===== src/rtl/seq_detect_param.sv =====
// Serial N-bit pattern detector with match counter; y is a Mealy pulse or arrives 1 cycle later (Moore).
// No backpressure: x is consumed on every x_valid edge, and idle cycles leave all state untouched.
module seq_detect_param #(
    parameter int             N       = 3,
    parameter logic [N-1:0]   PATTERN = 3'b101,
    parameter int             OVERLAP = 1,
    parameter int             MEALY   = 0,
    parameter int             CW      = 8
) (
    input  logic                   clk,
    input  logic                   rst_n,
    input  logic                   x,
    input  logic                   x_valid,
    input  logic                   restart,
    input  logic                   cnt_clr,
    output logic                   y,
    output logic [CW-1:0]          match_cnt,
    output logic [$clog2(N+1)-1:0] fill
);

    localparam int            FW       = $clog2(N+1);
    localparam logic [FW-1:0] FILL_MAX = FW'(N);
    localparam logic [FW-1:0] FILL_ARM = FW'(N-1);
    localparam logic [CW-1:0] CNT_MAX  = {CW{1'b1}};

    logic [N-2:0]  r_hist;
    logic [FW-1:0] r_fill;
    logic [CW-1:0] r_cnt;

    logic [N-1:0]  w_win;
    logic          w_accept;
    logic          w_match;

    assign w_win    = {r_hist, x};
    assign w_accept = x_valid & ~restart;
    // A window only counts once N-1 real bits sit behind the incoming one.
    assign w_match  = w_accept & (w_win == PATTERN) & (r_fill >= FILL_ARM);

    always_ff @(posedge clk or negedge rst_n) begin
        if (!rst_n) begin
            r_hist <= '0;
        end else if (w_accept) begin
            r_hist <= w_win[N-2:0];
        end
    end

    always_ff @(posedge clk or negedge rst_n) begin
        if (!rst_n) begin
            r_fill <= '0;
        end else if (restart) begin
            r_fill <= '0;
        end else if (w_accept) begin
            if ((OVERLAP == 0) && w_match) begin
                r_fill <= '0;
            end else if (r_fill != FILL_MAX) begin
                r_fill <= r_fill + 1'b1;
            end
        end
    end

    always_ff @(posedge clk or negedge rst_n) begin
        if (!rst_n) begin
            r_cnt <= '0;
        end else if (cnt_clr) begin
            r_cnt <= '0;
        end else if (w_match && (r_cnt != CNT_MAX)) begin
            r_cnt <= r_cnt + 1'b1;
        end
    end

    generate
        if (MEALY != 0) begin : g_mealy
            assign y = w_match & rst_n;
        end else begin : g_moore
            logic r_y;
            always_ff @(posedge clk or negedge rst_n) begin
                if (!rst_n) begin
                    r_y <= 1'b0;
                end else begin
                    r_y <= w_match;
                end
            end
            assign y = r_y;
        end
    endgenerate

    assign fill      = r_fill;
    assign match_cnt = r_cnt;

endmodule

===== config.mk =====
export PLATFORM = ihp-sg13g2
export DESIGN_NAME = seq_detect_param
export DESIGN_NICKNAME = d
export VERILOG_FILES = /design/src/rtl/seq_detect_param.sv
export SDC_FILE = /design/constraint.sdc
export NUM_CORES = 1
export LEC_CHECK = 0
export BUFFER_PORTS_ARGS = -buffer_cell sg13g2_buf_1
export CAP_MARGIN = 20
export CORE_AREA = 20 20 83 86
export DETAILED_ROUTE_END_ITERATION = 16
export DIE_AREA = 0 0 103 106
export SLEW_MARGIN = 20
export SYNTH_ARGS = -nofsm -noshare
export SYNTH_HDL_FRONTEND = slang
export SYNTH_SLANG_ARGS = --single-unit

===== constraint.sdc =====
create_clock -name clk -period 1.8 [get_ports clk]
set_input_delay 0.36 -clock clk [delete_from_list [all_inputs] [get_ports clk]]
set_output_delay 0.36 -clock clk [all_outputs]
set_load 0.005 [all_outputs]

# Word-level counts from Yosys, hierarchy flattened
# Index checks and enable logic that the tools add are counted.
# op_classes
n_lt_le_gt_ge,1
n_mux,5
eq_ne,3
n_bitwise,4
addsub,2
reduce_logical,5
# op_table
cell,count
$mux 8,2
$add 8x1->8 const B,1
$ne 8x8->1 const B,1
$mux 2,3
$reduce_bool 2->1,3
$and 1x1->1,3
$eq 3x3->1 const B,1
$add 2x1->2 const B,1
$ge 2x2->1 const B,1
$ne 2x2->1 const B,1
$reduce_and 2->1,1
$logic_and 1x1->1,1
$not 1->1,1
# totals
reg_bits,13
input_bits,6
out_inout_bits,11

# Logic depth before layout (Yosys ltp)
# Gate-level depths: netlist of run 1.
# depth
depth_word,7
mapped_depth,6

# Worst setup path before layout of run 1
# Ideal clock, no wire load.
# synth_path
kind,input port to flip-flop
startpoint,input x_valid
endpoint,register r_cnt[5] (netlist: match_cnt[5])
t_arrival_ps,1052
n_path_buf,1
path_stages,5
setup_slack_ps,627
path_cell_list,nor2b_2 nand4_1 buf_4 nor4_1 mux2_1
# synth_between
elab_chain_len,5
# synth_rtl
element,line,rtl
from (decl),13,"input logic x_valid,"
$and 1x1->1,35,assign w_accept = x_valid & ~restart;
$and 1x1->1 (2 in series),37,assign w_match = w_accept & (w_win == PATTERN) & (r_fill >= FILL_ARM);
$logic_and 1x1->1,66,end else if (w_match && (r_cnt != CNT_MAX)) begin
$reduce_bool 2->1 (no line),--,
to (signal assigned),67,r_cnt <= r_cnt + 1'b1;
to (decl),28,logic [CW-1:0] r_cnt;
# No other way between the ends.
# A chain may end at the register's enable or synchronous reset.

# Worst setup path after layout of run 1
# layout_path
startpoint,input x_valid
endpoint,register r_cnt[3] (netlist: match_cnt[3])
# The elaborated chain is that of the path after synthesis.

==> reports/qor.yml, run 1 <==
routing:
  wire_per_inst_um: 23.0
  vias: 501
  routed_via_density: 5.89
  finalWirelength_um: 1950
  route.detailed.drc: 0
  drt_pre_antenna_iters: 4
  postRouteAntennaNets: 0
  drt_iter0_markers: 19
sta:
  worstMarginPinSlew_ns: 0.358
  fmax_ghz: 0.744
  layout_min_cycle_time_ns: 1.34
  totalNegativeSetupSlack_ns: 0
  final-max-slew-violation-count: 0
  drv_fanout: 0
  setup_violations: 0
  final_critical_path_share_of_the_clock_period_pct: 74.7
  max_slew_margin_pct: 85.7
  grt_setup_unrepaired: "no"
  hold_viol_final: 0
  finalClockSkew_ns: 0.000999
worst_setup_path:
  timing.critical_path.from_type: "input port"
  worstReg2RegEnd: "match_cnt[3]$_DFFE_PN0P_"
  crit_path_end_kind: "flop"
  setup.reg_to_reg.worst_slack_ns: 0.56
  critical_path.cell_chain: "buf_1 > nor2b_2 > nand4_1 > nor4_1 > mux2_1"
  cp_data_arrival_time_ns: 1.41
  criticalPathCategory: "in2reg"
  reg2regPathDepth: 4
  cp.buffers_inverters: 1
  critPathMaxFanout: 7
  crit-reg2reg-launch: "fill[1]$_DFFE_PN0P_"
  cp_top_family: "simple AND/OR/NAND/NOR gates"
  crit_required_ns: 1.86
  critical-path-slowest-cell: "sg13g2_nand4_1"
  cpPeakStageDelay_ns: 0.35
finish:
  drive_above_1_share_pct: 9.41
  fill_cells: 248
  fin_nets: 92
  insertedDiodeCount: 0
  fin_util_pct: 34.7
  final_common_cell: "sg13g2_buf_1"
  mostFrequentLayoutCells: "19 x sg13g2_buf_1, 13 x sg13g2_dfrbpq_1, 10 x sg13g2_nor2_1, 6 x sg13g2_inv_1, 5 x sg13g2_mux2_1"
  synthToLayoutAreaGrowth_pct: 12.8
cts:
  cts.clk_slew.worst_paths_ns: 0.07
  cts_setup_buffers: 0
  hold_buffers: 0
  resized_gates_after_cts: 0
  h_tree_levels: 1
  clockBufferDepth: 2
  cts.sink_count: 13
  ctsRootBufferMaster: "sg13g2_buf_2"
  cts_tree: "built"
  inserted_clock_buffers: 3
  clk-insertion-delay-late_ns: 0.17
global_route:
  grt_max_degree: 9
  grt_metal2_usage_pct: 6.85
  initial_antenna_violation_count: 0
  via_count_of_the_first_global_routing_pass: 509
  grt.metal4_usage_pct: 0
  grt_overflow: 0
  grt_busiest_layer: "Metal2"
  grtUsagemetal3_pct: 4.58
  grt_util_all_layers_pct: 2.77
  first_pass_grt_wire_length_um: 3170
die:
  floorplan.die.width_um: 103
  tapCellCount: 0
  core.rowCount: 16
  fp.dieArea_um2: 10900
  initial_standard_cell_utilization_of_the_core_pct: 30.8
  design.core.area_um2: 3770
  die_span_y_um: 106
  pin_count: 17
synth:
  synthCells: 64
  yosys_warnings: 1
  synth.cell_area_um2: 1160
  synth-seq-cells: 13
  mappedNetlistNets: 70
  distinct_cell_type_count_of_the_synthesized_netlist: 20
  ys_seq_area_share_pct: 54.8
  syn_area_per_cell_um2: 18.1
power:
  vdd_ir_drop_max_v: 0.00196
  p_leak_nw: 157
  power_density_nw_per_um2: 398
worst_hold_path:
  worst_hold_path_endpoint: "match_cnt[7]$_DFFE_PN0P_"
  min-delay-path-class: "reg2reg"
  timing.hold.worst_path_depth: 2
  timing.hold.worst.start: "match_cnt[7]$_DFFE_PN0P_"
outcome:
  outcome: "complete, no violations"
placement:
  routabilityCongestion: 0.509
  dpl.hpwl_um: 1590
  number_of_port_buffers: 16
flow_run:
  maxcap_violations: 0
==> layout make-up <==
cell class                 instances  area, µm²  area share (%)
clock buffer                       3       27.2            2.08
clock inverter                     1       5.44           0.416
inverter                           5       27.2            2.08
multi-input combinational         44        475            36.3
sequential                        13        637            48.6
timing repair buffer              19        138            10.5
==> flip-flops by register name, summed over array words and instances, names as in the netlist <==
register,count
match_cnt,8
y,1
r_hist,2
fill,2
==> through the flow <==
stage	total power [mW]	instance area (µm²)	hold slack, ns	instances	setup slack [ns]
2_1_floorplan	0.427	1160	0.284	64	0.627
3_3_place_gp	0.438	1280	0.297	81	0.356
3_5_place_dp	0.440	1280	0.313	81	0.287
4_1_cts	0.528	1310	0.334	85	0.477
5_1_grt	0.543	1310	0.340	85	0.363
6_report	0.522	1310	0.329	85	0.455
==> cell usage after synthesis <==
library cell | instances | share of area (%)
sg13g2_mux2_1 | 5 | 7.8
sg13g2_buf_1 | 1 | 0.63
sg13g2_nand4_1 | 2 | 1.9
sg13g2_nor3_2 | 1 | 1.4
sg13g2_nand2_1 | 3 | 1.9
sg13g2_a21oi_1 | 4 | 3.1
sg13g2_nor2_1 | 10 | 6.3
sg13g2_nor4_1 | 2 | 1.9
sg13g2_nand3b_1 | 1 | 1.1
sg13g2_nand3_1 | 1 | 0.78
sg13g2_inv_1 | 5 | 2.3
sg13g2_dfrbpq_1 | 13 | 55
sg13g2_nor2b_2 | 1 | 1.1
sg13g2_or3_2 | 1 | 1.3
sg13g2_nor2b_1 | 4 | 3.1
sg13g2_nor3_1 | 4 | 3.1
sg13g2_mux2_2 | 2 | 3.4
sg13g2_buf_4 | 1 | 1.3
sg13g2_and4_1 | 1 | 1.3
sg13g2_o21ai_1 | 2 | 1.6
==> per-layer routing <==
| metal | vias to the layer above | wire [µm] |
|---|---|---|
| Metal1 | 273 | - |
| Metal2 | 222 | 936 |
| Metal3 | 6 | 978 |
| Metal4 | 0 | 39 |
| Metal5 | - | 0 |
==> how the worst max path moves through the flow <==
stage	start	endpoint	slack, ns	cells after the start
after floorplan	x_valid	match_cnt[5]$_DFFE_PN0P_	0.63	5
after global placement	x_valid	match_cnt[5]$_DFFE_PN0P_	0.36	5
after detailed placement	x_valid	match_cnt[3]$_DFFE_PN0P_	0.29	5
after CTS	x_valid	match_cnt[3]$_DFFE_PN0P_	0.48	5
after global routing	x_valid	match_cnt[5]$_DFFE_PN0P_	0.36	5
final	x_valid	match_cnt[3]$_DFFE_PN0P_	0.46	5
==> tightest hold or removal path: stages, from the launching register on <==
cell	delay, ns
sg13g2_dfrbpq_1	0.20
sg13g2_inv_1	0.04
sg13g2_a21oi_1	0.05
==> logic make-up after synthesis <==
logic type	count (synthesis)	share of synthesized area, %
AOI/OAI and AO/OA	6	4.69
DFF	13	54.8
and+or+nand+nor	31	25.0
buffers and inverters	7	4.22
muxes	7	11.3
==> report_power, final <==
group          switching (mW)  internal, mW
combinational          0.0123        0.0131
sequential            0.00506         0.400
clock                  0.0559        0.0351
No activity file was read; power rests on OpenSTA's default activity.
==> inputs of run 2 (changes only) <==
==> constraint.sdc (replaced) <==
create_clock -name clk -period 1.3 [get_ports clk]
set_input_delay 0.26 -clock clk [delete_from_list [all_inputs] [get_ports clk]]
set_output_delay 0.26 -clock clk [all_outputs]
set_load 0.005 [all_outputs]
==> reports/qor.yml, run 2 (same netlist as run 1, synthesis figures left out) <==
routing:
  metal2_wirelength_um: 1020  # +8.5%
  wire_per_inst_um: 23.3  # +1.4%
  postRouteAntennaNets: 0  # unchanged
  route.detailed.drc: 0  # unchanged
  metal4_length_um: 4  # -90%
  drt_pre_antenna_iters: 4  # unchanged
  finalWirelength_um: 2010  # +2.6%
  vias: 476  # -5.0%
  drt_iter0_markers: 39  # +20
  routed_via_density: 5.53  # -6.1%
  metal3_length_um: 984  # +0.61%
cts:
  hold_buffers: 0  # unchanged
  cts.sink_count: 13  # unchanged
  resized_gates_after_cts: 0  # unchanged
  h_tree_levels: 1  # unchanged
  cts_tree: "built"
  cts_setup_buffers: 0  # unchanged
  clk-insertion-delay-late_ns: 0.17  # about the same
  inserted_clock_buffers: 3  # unchanged
  ctsRootBufferMaster: "sg13g2_buf_2"
  cts.clk_slew.worst_paths_ns: 0.07  # about the same
  clockBufferDepth: 2  # unchanged
sta:
  drv_fanout: 0  # unchanged
  hold_viol_final: 0  # unchanged
  timing.hold.ws_ns: 0.245  # -0.0833 ns
  finalClockSkew_ns: 0.00328  # +0.00228 ns
  layout_min_cycle_time_ns: 1.10
  final-max-slew-violation-count: 0  # unchanged
  setup_violations: 0  # unchanged
  final_critical_path_share_of_the_clock_period_pct: 84.7
  totalNegativeSetupSlack_ns: 0  # unchanged
  max_slew_margin_pct: 90.7  # +5.0 points
  worstMarginPinSlew_ns: 0.232  # -0.126 ns
  fmax_ghz: 0.908
  grt_setup_unrepaired: "no"
global_route:
  grt_max_degree: 9  # unchanged
  grt_util_all_layers_pct: 2.91  # +0.13 points
  via_count_of_the_first_global_routing_pass: 556  # +9.2%
  grt_overflow: 0  # unchanged
  first_pass_grt_wire_length_um: 3340  # +5.4%
  initial_antenna_violation_count: 0  # unchanged
worst_hold_path:
  min-delay-path-class: "in2reg"
  worst_hold_path_endpoint: "fill[0]$_DFFE_PN0P_"
  timing.hold.worst.start: "restart"
  timing.hold.worst_path_depth: 2  # unchanged
placement:
  routabilityCongestion: 0.500  # -1.7%
  dpl.hpwl_um: 1650  # +4.0%
  number_of_port_buffers: 16  # unchanged
power:
  vdd_ir_drop_max_v: 0.00296  # +51%
  power_density_nw_per_um2: 548  # +38%
  p_leak_nw: 156  # -0.86%
outcome:
  outcome: "complete, no violations"
worst_setup_path:
  crit-reg2reg-launch: "fill[1]$_DFFE_PN0P_"
  reg2regPathDepth: 5  # +1
  cp_data_arrival_time_ns: 1.16  # -0.25 ns
  worstReg2RegEnd: "match_cnt[3]$_DFFE_PN0P_"
  setup.reg_to_reg.worst_slack_ns: 0.20  # -0.36 ns
  crit_path_end_kind: "flop"
  critPathMaxFanout: 8  # +1
  criticalPathCategory: "reg2reg"
  crit_required_ns: 1.36  # -0.50 ns
  timing.critical_path.from_type: "flop"
finish:
  synthToLayoutAreaGrowth_pct: 13.7
  final_common_cell: "sg13g2_buf_1"
  fin_nets: 93  # +1.1%
  insertedDiodeCount: 0  # unchanged
  drive_above_1_share_pct: 11.6  # +2.2 points
  largest_register_ff_count: 8  # unchanged
  mostFrequentLayoutCells: "18 x sg13g2_buf_1, 13 x sg13g2_dfrbpq_1, 10 x sg13g2_nor2_1, 6 x sg13g2_inv_1"
die:
  die_span_y_um: 106  # unchanged
  fp.dieArea_um2: 10900  # unchanged
  initial_standard_cell_utilization_of_the_core_pct: 30.8  # unchanged
  core.rowCount: 16  # unchanged
  floorplan.die.width_um: 103  # unchanged
  pin_count: 17  # unchanged
  tapCellCount: 0  # unchanged
  design.core.area_um2: 3770  # unchanged
flow_run:
  maxcap_violations: 0  # unchanged
-- run 2: area by class of cell --
cell class | count | area [µm²]
Inverter | 5 | 27.2
Sequential cell | 13 | 637
Clock inverter | 1 | 5.44
Fill cell | 255 | 2450
Multi-Input combinational cell | 44 | 475
Clock buffer | 3 | 27.2
Timing Repair Buffer | 20 | 149
-- run 2: stage by stage --
step	worst slack, ns	total power [mW]	utilization (%)	cells	instance area (µm²)
floorplan	0.227	0.591	-	64	1160
global placement	0.0804	0.608	34.1	82	1290
detailed placement	0.0361	0.610	34.1	82	1290
CTS	0.183	0.729	35.0	86	1320
global route	0.122	0.749	35.0	86	1320
finish	0.199	0.724	35.0	86	1320
-- run 2: power by group --
group | internal [mW] | switching, mW
sequential | 0.554 | 0.00732
combinational | 0.0190 | 0.0181
clock | 0.0486 | 0.0761
total | 0.622 | 0.101
-- run 2: worst max path at each step --
| stage | start | endpoint | depth (start not counted) |
|---|---|---|---|
| 6_report | fill[1]$_DFFE_PN0P_ | match_cnt[3]$_DFFE_PN0P_ | 5 |
| 5_1_grt | match_cnt[0]$_DFFE_PN0P_ | match_cnt[3]$_DFFE_PN0P_ | 4 |
| 4_1_cts | fill[1]$_DFFE_PN0P_ | match_cnt[3]$_DFFE_PN0P_ | 5 |
| 2_1_floorplan | x_valid | match_cnt[5]$_DFFE_PN0P_ | 5 |
| 3_5_place_dp | x_valid | match_cnt[3]$_DFFE_PN0P_ | 6 |
| 3_3_place_gp | x_valid | match_cnt[5]$_DFFE_PN0P_ | 6 |
-- run 2: worst max-delay path: stages, from the launching register on --
cell,delay [ns]
sg13g2_dfrbpq_1,0.22
sg13g2_nor2b_1,0.11
sg13g2_nand4_1,0.11
sg13g2_buf_2,0.13
sg13g2_nor4_1,0.22
sg13g2_mux2_1,0.20
-- run 2: layer usage --
metal / share of wire, % / up-vias / GRT usage (%)
Metal1: - / 273 / -
Metal2: 51 / 201 / 6.90
Metal3: 49 / 2 / 5.00
Metal4: 0.20 / 0 / 0
Metal5: 0 / - / 0
